[config.mk]
export PLATFORM = ihp-sg13g2
export DESIGN_NAME = line_buf_addr_gen
export DESIGN_NICKNAME = d
export VERILOG_FILES = /design/src/rtl/line_buf_pkg.sv /design/src/rtl/en_delay_line.sv /design/src/rtl/line_buf_addr_gen.sv
export SDC_FILE = /design/constraint.sdc
export NUM_CORES = 1
export LEC_CHECK = 0
export ABC_AREA = 1
export BUFFER_PORTS_ARGS = -buffer_cell sg13g2_buf_2
export CORE_ASPECT_RATIO = 2
export CORE_MARGIN = 20
export CORE_UTILIZATION = 52
export CTS_CLUSTER_DIAMETER = 40
export DETAILED_ROUTE_END_ITERATION = 10
export PLACE_DENSITY_LB_ADDON = 0.1
export SYNTH_ARGS = -nofsm -noshare
export SYNTH_HDL_FRONTEND = slang
export SYNTH_SLANG_ARGS = --single-unit
[constraint.sdc]
create_clock -name clk -period 1.3 [get_ports clk]
set_clock_uncertainty 0.05 [all_clocks]
set_input_delay 0.065 -clock clk [delete_from_list [all_inputs] [get_ports clk]]
set_output_delay 0.065 -clock clk [all_outputs]
set_load 0.01 [all_outputs]
[src/rtl/line_buf_pkg.sv]
// line_buf_pkg
//   Shared types and width helpers for the cascaded line-buffer address
//   generator.
//   - line_buf_state_e : frame FSM states (IDLE, PRELOAD, DRAIN, RUN)
//   - cnt_w()          : counter width for a modulus n, never below 1 bit
//   - col_w()          : per-buffer column counter width
//   - beat_w()         : frame beat counter width
//   - drain_w()        : drain wait counter width
package line_buf_pkg;

    typedef enum logic [1:0] {
        IDLE    = 2'd0,
        PRELOAD = 2'd1,
        DRAIN   = 2'd2,
        RUN     = 2'd3
    } line_buf_state_e;

    function automatic int cnt_w(input int n);
        return (n > 1) ? $clog2(n) : 1;
    endfunction

    function automatic int col_w(input int img_w);
        return cnt_w(img_w);
    endfunction

    function automatic int beat_w(input int img_w, input int img_h);
        return cnt_w(img_w * img_h);
    endfunction

    function automatic int drain_w(input int uram_lat, input int bram_lat,
                                   input int num_lines);
        return cnt_w(uram_lat + (num_lines - 1) * bram_lat);
    endfunction

endpackage

[src/rtl/en_delay_line.sv]
// en_delay_line
//   Single-bit shift register of DEPTH stages with asynchronous reset.
//   Ports:
//     clk - clock
//     rst - asynchronous, active-high reset (clears every stage)
//     d   - bit entering the first stage
//     q   - bit leaving the last stage, DEPTH cycles after d
module en_delay_line #(
    parameter int DEPTH = 1
) (
    input  logic clk,
    input  logic rst,
    input  logic d,
    output logic q
);

    logic [DEPTH-1:0] sr;

    generate
        if (DEPTH == 1) begin : g_one
            always_ff @(posedge clk or posedge rst) begin
                if (rst) sr <= '0;
                else     sr <= d;
            end
        end else begin : g_many
            always_ff @(posedge clk or posedge rst) begin
                if (rst) sr <= '0;
                else     sr <= {sr[DEPTH-2:0], d};
            end
        end
    endgenerate

    assign q = sr[DEPTH-1];

endmodule

[src/rtl/line_buf_addr_gen.sv]
// line_buf_addr_gen
//   Address / enable generator for a URAM -> BRAM0 -> ... -> BRAM(N-1)
//   cascaded row buffer. Preloads NUM_LINES rows from URAM, waits for the
//   cascade to drain, then emits one URAM beat per (delayed) step until the
//   frame's last beat, where it pulses frame_done and returns to IDLE.
//   Ports:
//     clk, rst      - clock, asynchronous active-high reset
//     start         - one-cycle pulse, begins a frame (IDLE only)
//     step          - advance one column (RUN only)
//     uram_rd_addr  - URAM read address, ADDR_STRIDE per beat
//     uram_rd_en    - URAM read enable
//     bram_addr     - buffer i address at slice i
//     bram_en       - buffer i read/write enable (read-first)
//     init_done     - preload finished and cascade drained
//     frame_done    - one-cycle pulse after the frame's last beat
//   Input protocol: start and step are single-cycle qualifiers with no
//   back-pressure; a step seen outside RUN and a start seen outside IDLE
//   are dropped, never queued.
module line_buf_addr_gen
    import line_buf_pkg::*;
#(
    parameter int IMG_W       = 4,
    parameter int IMG_H       = 8,
    parameter int NUM_LINES   = 3,
    parameter int ADDR_STRIDE = 16,
    parameter int URAM_A_W    = 23,
    parameter int BRAM_A_W    = 14,
    parameter int URAM_LAT    = 3,
    parameter int BRAM_LAT    = 2,
    parameter int STEP_REG    = 1
) (
    input  logic                          clk,
    input  logic                          rst,
    input  logic                          start,
    input  logic                          step,
    output logic [URAM_A_W-1:0]           uram_rd_addr,
    output logic                          uram_rd_en,
    output logic [NUM_LINES*BRAM_A_W-1:0] bram_addr,
    output logic [NUM_LINES-1:0]          bram_en,
    output logic                          init_done,
    output logic                          frame_done
);

    localparam int COL_W     = col_w(IMG_W);
    localparam int BEAT_W    = beat_w(IMG_W, IMG_H);
    localparam int DRAIN_W   = drain_w(URAM_LAT, BRAM_LAT, NUM_LINES);
    localparam int DRAIN_CYC = URAM_LAT + (NUM_LINES - 1) * BRAM_LAT;

    localparam logic [BEAT_W-1:0]   PRE_LAST    = BEAT_W'(NUM_LINES * IMG_W - 1);
    localparam logic [BEAT_W-1:0]   FRAME_LAST  = BEAT_W'(IMG_W * IMG_H - 1);
    localparam logic [DRAIN_W-1:0]  DRAIN_LAST  = DRAIN_W'(DRAIN_CYC - 1);
    localparam logic [COL_W-1:0]    COL_LAST    = COL_W'(IMG_W - 1);
    localparam logic [URAM_A_W-1:0] URAM_STRIDE = URAM_A_W'(ADDR_STRIDE);

    line_buf_state_e     state;
    logic                pre_en;
    logic [BEAT_W-1:0]   beat_cnt;
    logic [DRAIN_W-1:0]  drain_cnt;
    logic [URAM_A_W-1:0] uram_addr_q;
    logic                init_q;
    logic                frame_q;
    logic                step_q;
    logic                e_line [NUM_LINES];
    logic [COL_W-1:0]    col_cnt [NUM_LINES];

    // Steps are qualified on entry so nothing from PRELOAD/DRAIN reaches
    // the pipe, and again on exit so steps still in flight when the frame
    // ends are discarded.
    en_delay_line #(.DEPTH(STEP_REG)) u_step_reg (
        .clk (clk),
        .rst (rst),
        .d   (step & (state == RUN)),
        .q   (step_q)
    );

    assign uram_rd_en   = pre_en | (step_q & (state == RUN));
    assign uram_rd_addr = uram_addr_q;
    assign init_done    = init_q;
    assign frame_done   = frame_q;

    // Frame FSM. beat_cnt spans the whole frame, preload beats included,
    // so RUN simply continues counting where PRELOAD stopped.
    always_ff @(posedge clk or posedge rst) begin
        if (rst) begin
            state       <= IDLE;
            pre_en      <= 1'b0;
            beat_cnt    <= '0;
            drain_cnt   <= '0;
            uram_addr_q <= '0;
            init_q      <= 1'b0;
            frame_q     <= 1'b0;
        end else begin
            frame_q <= 1'b0;
            case (state)
                IDLE: begin
                    if (start) begin
                        state       <= PRELOAD;
                        pre_en      <= 1'b1;
                        beat_cnt    <= '0;
                        uram_addr_q <= '0;
                    end
                end
                PRELOAD: begin
                    uram_addr_q <= uram_addr_q + URAM_STRIDE;
                    beat_cnt    <= beat_cnt + BEAT_W'(1);
                    if (beat_cnt == PRE_LAST) begin
                        pre_en    <= 1'b0;
                        drain_cnt <= '0;
                        state     <= DRAIN;
                    end
                end
                DRAIN: begin
                    if (drain_cnt == DRAIN_LAST) begin
                        init_q <= 1'b1;
                        state  <= RUN;
                    end else begin
                        drain_cnt <= drain_cnt + DRAIN_W'(1);
                    end
                end
                RUN: begin
                    if (step_q) begin
                        if (beat_cnt == FRAME_LAST) begin
                            uram_addr_q <= '0;
                            beat_cnt    <= '0;
                            init_q      <= 1'b0;
                            frame_q     <= 1'b1;
                            state       <= IDLE;
                        end else begin
                            uram_addr_q <= uram_addr_q + URAM_STRIDE;
                            beat_cnt    <= beat_cnt + BEAT_W'(1);
                        end
                    end
                end
                default: state <= IDLE;
            endcase
        end
    end

    // Enable cascade: keeps shifting in every state so beats already issued
    // always land in their buffers.
    en_delay_line #(.DEPTH(URAM_LAT)) u_uram_lat (
        .clk (clk),
        .rst (rst),
        .d   (uram_rd_en),
        .q   (e_line[0])
    );

    for (genvar i = 1; i < NUM_LINES; i++) begin : g_cascade
        en_delay_line #(.DEPTH(BRAM_LAT)) u_bram_lat (
            .clk (clk),
            .rst (rst),
            .d   (e_line[i-1]),
            .q   (e_line[i])
        );
    end

    // Per-buffer column counters, one step per enabled cycle of that buffer.
    always_ff @(posedge clk or posedge rst) begin
        if (rst) begin
            for (int i = 0; i < NUM_LINES; i++) col_cnt[i] <= '0;
        end else begin
            for (int i = 0; i < NUM_LINES; i++) begin
                if (e_line[i]) begin
                    col_cnt[i] <= (col_cnt[i] == COL_LAST) ? '0 : col_cnt[i] + COL_W'(1);
                end
            end
        end
    end

    always_comb begin
        bram_en   = '0;
        bram_addr = '0;
        for (int i = 0; i < NUM_LINES; i++) begin
            bram_en[i] = e_line[i];
            bram_addr[i*BRAM_A_W +: BRAM_A_W] = BRAM_A_W'(32'(col_cnt[i]) * ADDR_STRIDE);
        end
    end

endmodule

Word level (Yosys, flattened, before mapping)
Index checks and enable logic that the tools add are counted.

Register bits: 50. Bits of input ports: 4.

Multiplexer cells: 30. Equality and inequality tests: 15. Reductions and logical operators: 10. Bitwise gates (word level): 3. Add/subtract/negate cells: 6.

Operators by type and width (count): $mux W23 (3); $pmux W23 S3 (1); $add A23 B5 Y23 const B (1); $mux W2 (8); $mux W5 (3); $pmux W5 S3 (1); $eq A2 B2 Y1 const B (5); $reduce_and A3 Y1 (3); $mux W1 (8); $ne A2 B2 Y1 const B (4); $pmux W2 S4 (1); $add A2 B1 Y2 const B (3); $mux W3 (2); $pmux W3 S2 (1); $reduce_bool A2 Y1 (3); $add A5 B1 Y5 const B (1); $eq A5 B4 Y1 const B (1); $eq A5 B5 Y1 const B (1); $reduce_and A5 Y1 (1); $ne A2 B1 Y1 const B (2); $pmux W1 S2 (2); $reduce_and A4 Y1 (1); $add A3 B1 Y3 const B (1); $eq A3 B3 Y1 const B (1); other kinds (5) (6).

Depth between registers and ports, before layout
Gate-level depths: netlist (run 1).

Depth in word-level cells: 4. Gate-level depth with buffers: 11.

Modules after synthesis
From an unflattened synthesis (run 1), not the netlist that was laid out.

Cell total of the unflattened synthesis: 262. Area, all modules: 4022.4 um2.

By module, submodules not included: line_buf_addr_gen (cells each 250, area each 3601.5 um2, instances 1, sequential area each 1861.6 um2); en_delay_line at g_cascade[1].u_bram_lat ... (cells each 3, area each 105.2 um2, instances 2, sequential area each 98.0 um2); en_delay_line at u_uram_lat (cells each 4, area each 154.2 um2, instances 1, sequential area each 147.0 um2); en_delay_line at u_step_reg (cells each 2, area each 56.2 um2, instances 1, sequential area each 49.0 um2).

Worst setup path before layout (run 1)
No wires, ideal clock.

Path type: reg2reg. Start: register uram_addr_q[9], in the netlist uram_rd_addr[9]. End: register uram_addr_q[22], in the netlist uram_rd_addr[22]. Path buffers: 0. Stages on the path, launching flop included: 9. Slack: 0.210 ns. Clock period less this slack: 1.090 ns. Data arrival time: 0.920 ns. Cell sequence: dfrbpq_1 > nand3_1 > nor2_2 > nand3_1 > nor3_2 > nand3_1 > nand2_1 > nand2_1 > nor2b_1.

Cells in the longest elaborated chain, start to end: 4.

Ends and longest elaborated chain: start: declaration (RTL line line_buf_addr_gen.sv:59) `logic [URAM_A_W-1:0] uram_addr_q;`; start signal: assignment (RTL line line_buf_addr_gen.sv:104) `uram_addr_q <= uram_addr_q + URAM_STRIDE;`; start signal: assignment (RTL line line_buf_addr_gen.sv:129) `uram_addr_q <= uram_addr_q + URAM_STRIDE;`; $add A23 B5 Y23 * (RTL line line_buf_addr_gen.sv:104, line_buf_addr_gen.sv:129); $mux W23 (RTL line line_buf_addr_gen.sv:122) `if (beat_cnt == FRAME_LAST) begin`; $mux W23 (RTL line line_buf_addr_gen.sv:121) `if (step_q) begin`; $pmux W23 S3 * (RTL line line_buf_addr_gen.sv:94) `case (state)`.

Every way passes the cells marked *; elsewhere a longest branch is shown, timed or not. The select of a mux whose other input is x is not followed. A chain may end at the register's enable or synchronous reset.

Final worst setup path (run 1)
Ends and elaborated chain as after synthesis.

==> results.sh, run 1 <==
export IMPL_wl_metal4_um=154
export IMPL_drive_gt1_frac=0.227
export IMPL_place_hpwl_mm=5.95
export IMPL_track_usage=0.0626
export IMPL_design_area_sq_um=4750
export IMPL_synth_warnings=1
export IMPL_seqPwrFrac=0.612
export IMPL_die_w_um=103
export IMPL_place_area_sq_um=4480
export IMPL_startpoint_type="flop"
export IMPL_final_cells=331
export IMPL_clock_path_buffers=2
export IMPL_route_detailed_drc=0
export IMPL_cts_buffers_inserted=9
export IMPL_max_stage_delay_ns=0.22
export IMPL_top_layer_used="Metal4"
export IMPL_status="completed"
export IMPL_report_final_slew_viol_count=0
export IMPL_hold_viol=0
export IMPL_grt_max_degree=9
export IMPL_synth_area_leaders="dfrbpq_1 (55%), buf_1 (7.6%), nand2_1 (5.9%)"
export IMPL_clockRootBuffer="buf_4"
export IMPL_syn_inst=261
export IMPL_cts_tree="built"
export IMPL_p_leak_uw=0.195
export IMPL_p_int_uw=3450
export IMPL_nets=335
export IMPL_setup_worst_path_end_class="flop"
export IMPL_cap_violations=0
export IMPL_viasPerCell=5.02
export IMPL_clk_latency_ns=0.22
export IMPL_dr_wl_metal3_mm=2.73
export IMPL_drt_pass1_iterations=4
export IMPL_gp_congestion=0.525
export IMPL_dieArea_sq_um=17000
export IMPL_start_util=0.542
export IMPL_rows=32
export IMPL_num_io_pins=75
export IMPL_h_tree_depth=3
export IMPL_synth_top_area_frac=0.551
export IMPL_synthDistinctLibCells=27
export IMPL_seq_area_frac_synth=0.551
export IMPL_drtIter0Drc=90
export IMPL_antenna_violating_nets_post_route=0
export IMPL_grt_pass1_vias=1686
export IMPL_core_sq_um=7550
export IMPL_critPathArrivalTime_ns=1.29
export IMPL_n_tap_cell=0
export IMPL_worst_pin_slew_ns=0.216
export IMPL_layout_worst_path_cycle_share=0.948
export IMPL_worstPathRequired_ns=1.36
export IMPL_rsz0062_at_grt="yes"
export IMPL_worstPathMaxFanout=5
export IMPL_wl_per_cell_um=21.8
export IMPL_placedCellCount=306
export IMPL_clock_sinks=46
export IMPL_die_h_um=165
export IMPL_wirelength_metal2_mm=4.35
export IMPL_drt_total_wl_mm=7.23
export IMPL_diodes=0
export IMPL_setup_viol=0
export IMPL_slowest_stage="dfrbpq_2"
export IMPL_p_sw_uw=1210
export IMPL_io_buffers=34
export IMPL_power_per_cell_area_nw_per_um2=980
export IMPL_switching_share=0.260
export IMPL_synth_flop_cell="dfrbpq_1"
export IMPL_path_class="reg2reg"
export IMPL_drv_fanout=0
export IMPL_cpMostUsedCell="nand3_1"
export IMPL_fin_crit_ns=1.23
export IMPL_cts_clk_slew_worst_paths_ns=0.05
export IMPL_vdd_ir_drop_worst_mv=9.02
export IMPL_vias=1661
export IMPL_area_growth_pct=16.0
export IMPL_synth_seq_cells=46
export IMPL_gr_total_overflow=0
export IMPL_synth_area_leader_cell="dfrbpq_1"
export IMPL_syn_area_per_cell_sq_um=15.7
export IMPL_hp_class="in2reg"
export IMPL_p_total_uw=4650
export IMPL_path_cells="nand3_1, nor2_2, nand3_1, nor3_2, nand3_1, nand2_1, nand2_1, nor2b_1"
export IMPL_relSlewSlack=0.914
export IMPL_clock_power_share=0.119
export IMPL_syn_area_sq_um=4090
export IMPL_fmax_mhz=811
export IMPL_grt_pass1_wl_mm=11.2
export IMPL_antenna_found_initial=0
export IMPL_p_comb_frac=0.268
## cell type report
type,count,area (sq um)
clock buffers,9,131
clock inverters,2,10.9
fillers,404,2800
inverters,32,183
multi-input cells,135,1280
flip-flops and latches,46,2260
tie cells,40,290
repair buffers,67,602
## state kept, by name, indices dropped and copies added, names as in the netlist
signal,count
g_cascade.u_bram_lat.sr,4
uram_rd_addr,19
beat_cnt,5
frame_done,1
u_step_reg.q,1
state,2
pre_en,1
drain_cnt,3
u_uram_lat.sr,3
col_cnt,6
init_done,1
## final timing paths
path | start | end | slack, ns | cells past startpoint
max in group asynchronous | rst | uram_rd_addr[15] | 0.74 | 4
hold / removal | start | state[0] | 0.05 | 3
hold reg to reg | g_cascade[1].u_bram_lat.sr[0] | g_cascade[1].u_bram_lat.sr[1] | 0.15 | 0
setup reg to reg | uram_rd_addr[9] | uram_rd_addr[22] | 0.07 | 8
min in group asynchronous | rst | state[1] | 0.17 | 2
setup / recovery | uram_rd_addr[9] | uram_rd_addr[22] | 0.07 | 8
## per-layer routing
metal | vias to the layer above | global-route usage
Metal3 | 22 | 0.0827
Metal2 | 714 | 0.183
Metal4 | 0 | 0
Metal5 | - | 0
Metal1 | 925 | -
## cells in the final DEF, fill, tap and decap left out, types with 4 or more instances in the layout
master	n
nand2_1	31
nor3_2	10
nand2_2	6
inv_1	31
dfrbpq_1	45
nor3_1	4
o21ai_1	13
buf_2	37
buf_4	10
tielo	40
nor2b_1	5
nand3_1	8
a21oi_1	11
nor2_1	26
buf_1	26
## timing repair
action,in CTS,in global routing
hold buffers,1,0
setup buffers,0,13
resized for setup,0,5
endpoints found under the hold margin,1,0
endpoints found under the setup margin,0,15
## cell families after synthesis
group	after synthesis	synth area share
other	1	0.00177
and+or+nand+nor	102	0.224
buffers and inverters	79	0.138
AOI/OAI and AO/OA	27	0.0638
DFF	46	0.551
xor gates and xnor gates	6	0.0213
## metrics by stage
step	setup slack (ns)	setup TNS, ns	hold slack, ns	util
global route	-0.0337	-0.0543	0.0215	0.629
finish	0.0670	0	0.0468	0.629
detailed placement	0.0411	0	0.136	0.593
CTS	0.0174	0	0.0283	0.614
global placement	0.0628	0	0.135	0.593
floorplan	0.174	0	0.104	-
## critical path, delay by kind of cell (launching register included)
kind | cells | cell delay (ns)
simple gates | 8 | 0.85
flops | 1 | 0.22
## power groups by stage
stage	logic, uW	registers [uW]	clock network (uW)
global route	1400	2900	623
global placement	1180	2860	0
floorplan	807	2860	0
finish	1250	2850	554
detailed placement	1200	2880	0
CTS	1210	2850	576
## cell usage after synthesis, types with 3 or more instances
master    number
a21oi_1       11
a221oi_1       3
buf_1         43
dfrbpq_1      46
inv_1         29
nand2_1       33
nand2_2        4
nand3_1        8
nand4_1        3
nor2_1        26
nor2_2         3
nor2b_1        6
nor3_1         4
nor3_2        10
o21ai_1       13
xnor2_1        3
xor2_1         3
(Power assumes the default switching activity.)
==> inputs of run 2 (changes only) <==
--- a/config.mk
+++ b/config.mk
@@ -13,6 +13,7 @@
 export CTS_CLUSTER_DIAMETER = 40
 export DETAILED_ROUTE_END_ITERATION = 10
 export PLACE_DENSITY_LB_ADDON = 0.1
+export RECOVER_POWER = 100
 export SYNTH_ARGS = -nofsm -noshare
 export SYNTH_HDL_FRONTEND = slang
 export SYNTH_SLANG_ARGS = --single-unit
==> results.sh, run 2 (synthesized netlist as in run 1, its figures left out) <==
export IMPL_relSlewSlack=0.910
export IMPL_wl_per_cell_um=21.8
export IMPL_drt_total_wl_mm=7.22
export IMPL_drive_gt1_frac=0.130
export IMPL_setup_worst_path_end_class="flop"
export IMPL_design_area_sq_um=4680
export IMPL_clk_latency_ns=0.22
export IMPL_start_util=0.542
export IMPL_place_area_sq_um=4480
export IMPL_drtIter0Drc=78
export IMPL_mostFrequentLayoutCells="buf_1 (57), dfrbpq_1 (45), tielo (40), inv_1 (31), nand2_1 (31)"
export IMPL_fin_crit_ns=1.23
export IMPL_switching_share=0.263
export IMPL_layout_cells_most_common="buf_1"
export IMPL_holdWs_ns=0.0490
export IMPL_clock_power_share=0.121
export IMPL_layout_worst_path_cycle_share=0.950
export IMPL_dp_worst_setup_slack_ns=0.0411
export IMPL_cap_violations=0
export IMPL_antenna_found_initial=0
export IMPL_clock_sinks=46
export IMPL_power_per_cell_area_nw_per_um2=981
export IMPL_max_stage_delay_ns=0.22
export IMPL_p_int_uw=3380
export IMPL_grt_max_degree=9
export IMPL_dieArea_sq_um=17000
export IMPL_whs_path_depth=3
export IMPL_die_h_um=165
export IMPL_hp_class="in2reg"
export IMPL_p_sw_uw=1200
export IMPL_grt_pass1_wl_mm=11.2
export IMPL_cts_buffers_inserted=9
export IMPL_route_detailed_drc=0
export IMPL_n_tap_cell=0
export IMPL_rsz0062_at_grt="yes"
export IMPL_post_route_util=0.619
export IMPL_antenna_violating_nets_post_route=0
export IMPL_seqPwrFrac=0.620
export IMPL_place_hpwl_mm=5.95
export IMPL_grt_pass1_vias=1686
export IMPL_viasPerCell=5.03
export IMPL_num_io_pins=75
export IMPL_cts_tree="built"
export IMPL_vias=1665
export IMPL_h_tree_depth=3
export IMPL_p_leak_uw=0.195
export IMPL_io_buffers=34
export IMPL_vdd_ir_drop_worst_mv=9.01
export IMPL_cts_clk_slew_worst_paths_ns=0.05
export IMPL_rows=32
export IMPL_path_class="reg2reg"
export IMPL_fin_ws_ns=0.0650
export IMPL_hold_viol=0
export IMPL_core_sq_um=7550
export IMPL_status="completed"
export IMPL_worstPathRequired_ns=1.36
export IMPL_track_usage=0.0626
export IMPL_drv_fanout=0
export IMPL_path_cells="nand3_1, nor2_2, nand3_1, nor3_2, nand3_1, nand2_1, nand2_1, nor2b_1"
export IMPL_rrSetupSlack_ns=0.07
export IMPL_setup_viol=0
export IMPL_slowest_stage="dfrbpq_2"
export IMPL_p_comb_frac=0.259
export IMPL_clockRootBuffer="buf_4"
export IMPL_worst_pin_slew_ns=0.227
export IMPL_drt_pass1_iterations=4
export IMPL_largest_reg_flops=19
export IMPL_fmax_mhz=810
export IMPL_die_w_um=103
export IMPL_gp_congestion=0.525
export IMPL_report_final_slew_viol_count=0
export IMPL_p_total_uw=4590
export IMPL_cpMostUsedCell="nand3_1"
export IMPL_reg2reg_depth=8
export IMPL_startpoint_type="flop"
export IMPL_rr_endpoint="uram_rd_addr[22]"
export IMPL_r2r_start="uram_rd_addr[9]"
export IMPL_clock_path_buffers=2
export IMPL_nets=335
export IMPL_hold_end="state[0]"
export IMPL_gr_total_overflow=0
export IMPL_diodes=0
export IMPL_worstPathMaxFanout=5
export IMPL_hold_start="start"
export IMPL_area_growth_pct=14.2
export IMPL_critPathArrivalTime_ns=1.29
run 2: cell types whose count changed in the layout (fill, tap and decap cells not counted):
cell	change
buf_8	-1
nor2_2	-1
nor2_1	+1
buf_1	+31
buf_2	-30
run 2: cell type report:
class                           count  area, sq um
Tie cell                           40          290
Multi-Input combinational cell    135         1270
Clock buffer                        9          131
Clock inverter                      2         10.9
Fill cell                         424         2870
Sequential cell                    46         2260
Inverter                           32          183
Timing Repair Buffer               67          532
run 2: power by group through the flow:
| stage | registers, uW | clock network, uW | logic, uW |
|---|---|---|---|
| 2_1_floorplan | 2860 | 0 | 807 |
| 3_3_place_gp | 2860 | 0 | 1180 |
| 3_5_place_dp | 2880 | 0 | 1200 |
| 4_1_cts | 2850 | 576 | 1210 |
| 5_1_grt | 2900 | 623 | 1340 |
| 6_report | 2850 | 555 | 1190 |
run 2: worst max-delay path by stage:
stage	slack, ns	from	to
after floorplan	0.17	rst	beat_cnt[0]
after global placement	0.06	uram_rd_addr[9]	uram_rd_addr[22]
after detailed placement	0.04	uram_rd_addr[9]	uram_rd_addr[22]
after CTS	0.02	uram_rd_addr[9]	uram_rd_addr[22]
after global routing	-0.03	uram_rd_addr[9]	uram_rd_addr[22]
final	0.07	uram_rd_addr[9]	uram_rd_addr[22]
run 2: routing by layer:
metal / track usage / share of wire / wire length [um]
Metal2: 0.183 / 0.60 / 4360
Metal3: 0.0827 / 0.38 / 2720
Metal4: 0 / 0.019 / 134
Metal5: 0 / 0 / 0
run 2: repair_timing:
item | 4_1_cts | 5_1_grt
hold endpoints to repair | 1 | 0
gates resized for setup | 0 | 5
endpoints found under the setup margin | 0 | 15
hold buffers | 1 | 0
setup buffers | 0 | 13
run 2: stage by stage:
stage | TNS [ns] | cells
floorplan | 0 | 300
global placement | 0 | 306
detailed placement | 0 | 306
CTS | 0 | 318
global route | -0.0970 | 331
finish | 0 | 331
run 2: critical path, delay by kind of cell (launching register included):
family / cells / cell delay, ns
and+or+nand+nor: 8 / 0.85
DFF: 1 / 0.22
==> inputs of run 3 (changes only) <==
--- a/config.mk
+++ b/config.mk
@@ -12,6 +12,8 @@
 export CORE_UTILIZATION = 52
 export CTS_CLUSTER_DIAMETER = 40
 export DETAILED_ROUTE_END_ITERATION = 10
+export GPL_TIMING_DRIVEN = 0
+export HOLD_SLACK_MARGIN = 0.08
 export PLACE_DENSITY_LB_ADDON = 0.1
 export RECOVER_POWER = 100
 export SYNTH_ARGS = -nofsm -noshare
==> results.sh, run 3 (synthesized netlist as in run 1, its figures left out) <==
export IMPL_fin_crit_ns=1.26
export IMPL_drv_fanout=0
export IMPL_nets=379
export IMPL_drtIter0Drc=100
export IMPL_diodes=0
export IMPL_max_stage_delay_ns=0.20
export IMPL_slowest_stage="dfrbpq_2"
export IMPL_core_sq_um=7550
export IMPL_cts_tree="built"
export IMPL_fmax_mhz=794
export IMPL_grt_pass1_vias=1767
export IMPL_crit_buf_inv=4
export IMPL_io_buffers=34
export IMPL_wirelength_metal2_mm=4.70
export IMPL_mostFrequentLayoutCells="buf_1 (92), dfrbpq_1 (42), tielo (40), inv_1 (31), nand2_1 (27)"
export IMPL_layout_cells_most_common="buf_1"
export IMPL_area_growth_pct=24.9
export IMPL_status="completed"
export IMPL_drt_pass1_iterations=4
export IMPL_hold_viol=0
export IMPL_dieArea_sq_um=17000
export IMPL_gr_total_overflow=0
export IMPL_report_final_slew_viol_count=0
export IMPL_grt_max_degree=9
export IMPL_vdd_ir_drop_worst_mv=8.44
export IMPL_die_w_um=103
export IMPL_startpoint_type="flop"
export IMPL_rows=32
export IMPL_worstPathMaxFanout=4
export IMPL_track_usage=0.0657
export IMPL_power_per_cell_area_nw_per_um2=942
export IMPL_gp_congestion=0.523
export IMPL_cts_clk_slew_worst_paths_ns=0.05
export IMPL_grt_pass1_wl_mm=11.8
export IMPL_worstPathRequired_ns=1.36
export IMPL_path_class="reg2reg"
export IMPL_vias=1837
export IMPL_cap_violations=0
export IMPL_fillCellCount=395
export IMPL_start_util=0.542
export IMPL_hp_class="reg2reg"
export IMPL_critPathArrivalTime_ns=1.32
export IMPL_viasPerCell=4.90
export IMPL_wl_metal4_um=259
export IMPL_clock_sinks=46
export IMPL_n_tap_cell=0
export IMPL_p_leak_uw=0.176
export IMPL_dr_wl_metal3_mm=2.96
export IMPL_layout_worst_path_cycle_share=0.968
export IMPL_worst_pin_slew_ns=0.248
export IMPL_antenna_violating_nets_post_route=0
export IMPL_clockRootBuffer="buf_4"
export IMPL_place_hpwl_mm=6.16
export IMPL_drive_gt1_frac=0.160
export IMPL_drt_total_wl_mm=7.92
export IMPL_setup_viol=0
export IMPL_path_cells="nand2_2, inv_1, nand2_2, nor2_2, nand2_2, nand2_1, nand3_1, buf_8, buf_2, buf_1, nand2_1, a21oi_1"
export IMPL_post_route_util=0.677
export IMPL_h_tree_depth=3
export IMPL_cpMostUsedCell="nand2_2"
export IMPL_clk_latency_ns=0.23
export IMPL_fin_setup_tns_ns=0
export IMPL_num_io_pins=75
export IMPL_route_detailed_drc=0
export IMPL_wl_per_cell_um=21.1
export IMPL_largest_reg_flops=19
export IMPL_cts_buffers_inserted=9
export IMPL_antenna_found_initial=0
export IMPL_die_h_um=165
export IMPL_setup_worst_path_end_class="flop"
export IMPL_cp_top_family="simple AND/OR/NAND/NOR gates"
export IMPL_clock_path_buffers=2
export IMPL_relSlewSlack=0.901
## run 3: cell count changes in the layout (fill, tap and decap cells not counted), moves of 4 or more
cell,before,now
buf_1,57,92
buf_8,1,6
buf_2,7,11
nand2_2,6,10
nand2_1,31,27
## run 3: repair_timing
action / 4_1_cts / 5_1_grt
gates resized for setup: 9 / 16
pin swaps: 3 / 9
endpoints found under the setup margin: 21 / 19
setup buffers: 5 / 13
hold buffers: 2 / 0
endpoints found under the hold margin: 2 / 0
## run 3: final timing paths
path                             startpoint                to  slack [ns]  depth (start not counted)
min in group asynchronous               rst  u_uram_lat.sr[2]        0.18                          3
setup reg to reg                beat_cnt[0]  uram_rd_addr[21]        0.04                         12
hold / removal             u_uram_lat.sr[1]  u_uram_lat.sr[2]        0.15                          0
hold reg to reg            u_uram_lat.sr[1]  u_uram_lat.sr[2]        0.15                          0
max in group asynchronous               rst  uram_rd_addr[12]        0.66                          4
setup / recovery                beat_cnt[0]  uram_rd_addr[21]        0.04                         12
## run 3: power by group
part           switching (uW)  internal [uW]  total [uW]
Sequential                223           2630        2850
Combinational             753            650        1400
Clock                     300            259         559
Total                    1280           3540        4820
## run 3: per-layer routing
layer / part of all wire / track usage / vias up
Metal5: 0 / 0 / -
Metal4: 0.033 / 0.000596 / 0
Metal3: 0.37 / 0.0903 / 40
Metal2: 0.59 / 0.187 / 781
Metal1: - / - / 1016
## run 3: stage by stage
step | setup WS, ns | power [uW] | instances | hold WS, ns | area [sq um]
2_1_floorplan | 0.174 | 3670 | 300 | 0.104 | 4380
3_3_place_gp | -0.221 | 4090 | 334 | 0.135 | 4680
3_5_place_dp | -0.290 | 4150 | 344 | 0.134 | 4760
4_1_cts | 0.000176 | 4770 | 362 | 0.147 | 5000
5_1_grt | -0.0468 | 5090 | 375 | 0.155 | 5110
6_report | 0.0411 | 4820 | 375 | 0.149 | 5110
## run 3: layout make-up
type | instances | area (sq um) | area share
multi-input combinational | 135 | 1300 | 0.253
sequential | 46 | 2260 | 0.442
clock inverter | 2 | 10.9 | 0.00213
timing repair buffer | 64 | 550 | 0.108
buffer | 47 | 392 | 0.0767
tie | 40 | 290 | 0.0568
inverter | 32 | 183 | 0.0358
clock buffer | 9 | 131 | 0.0256
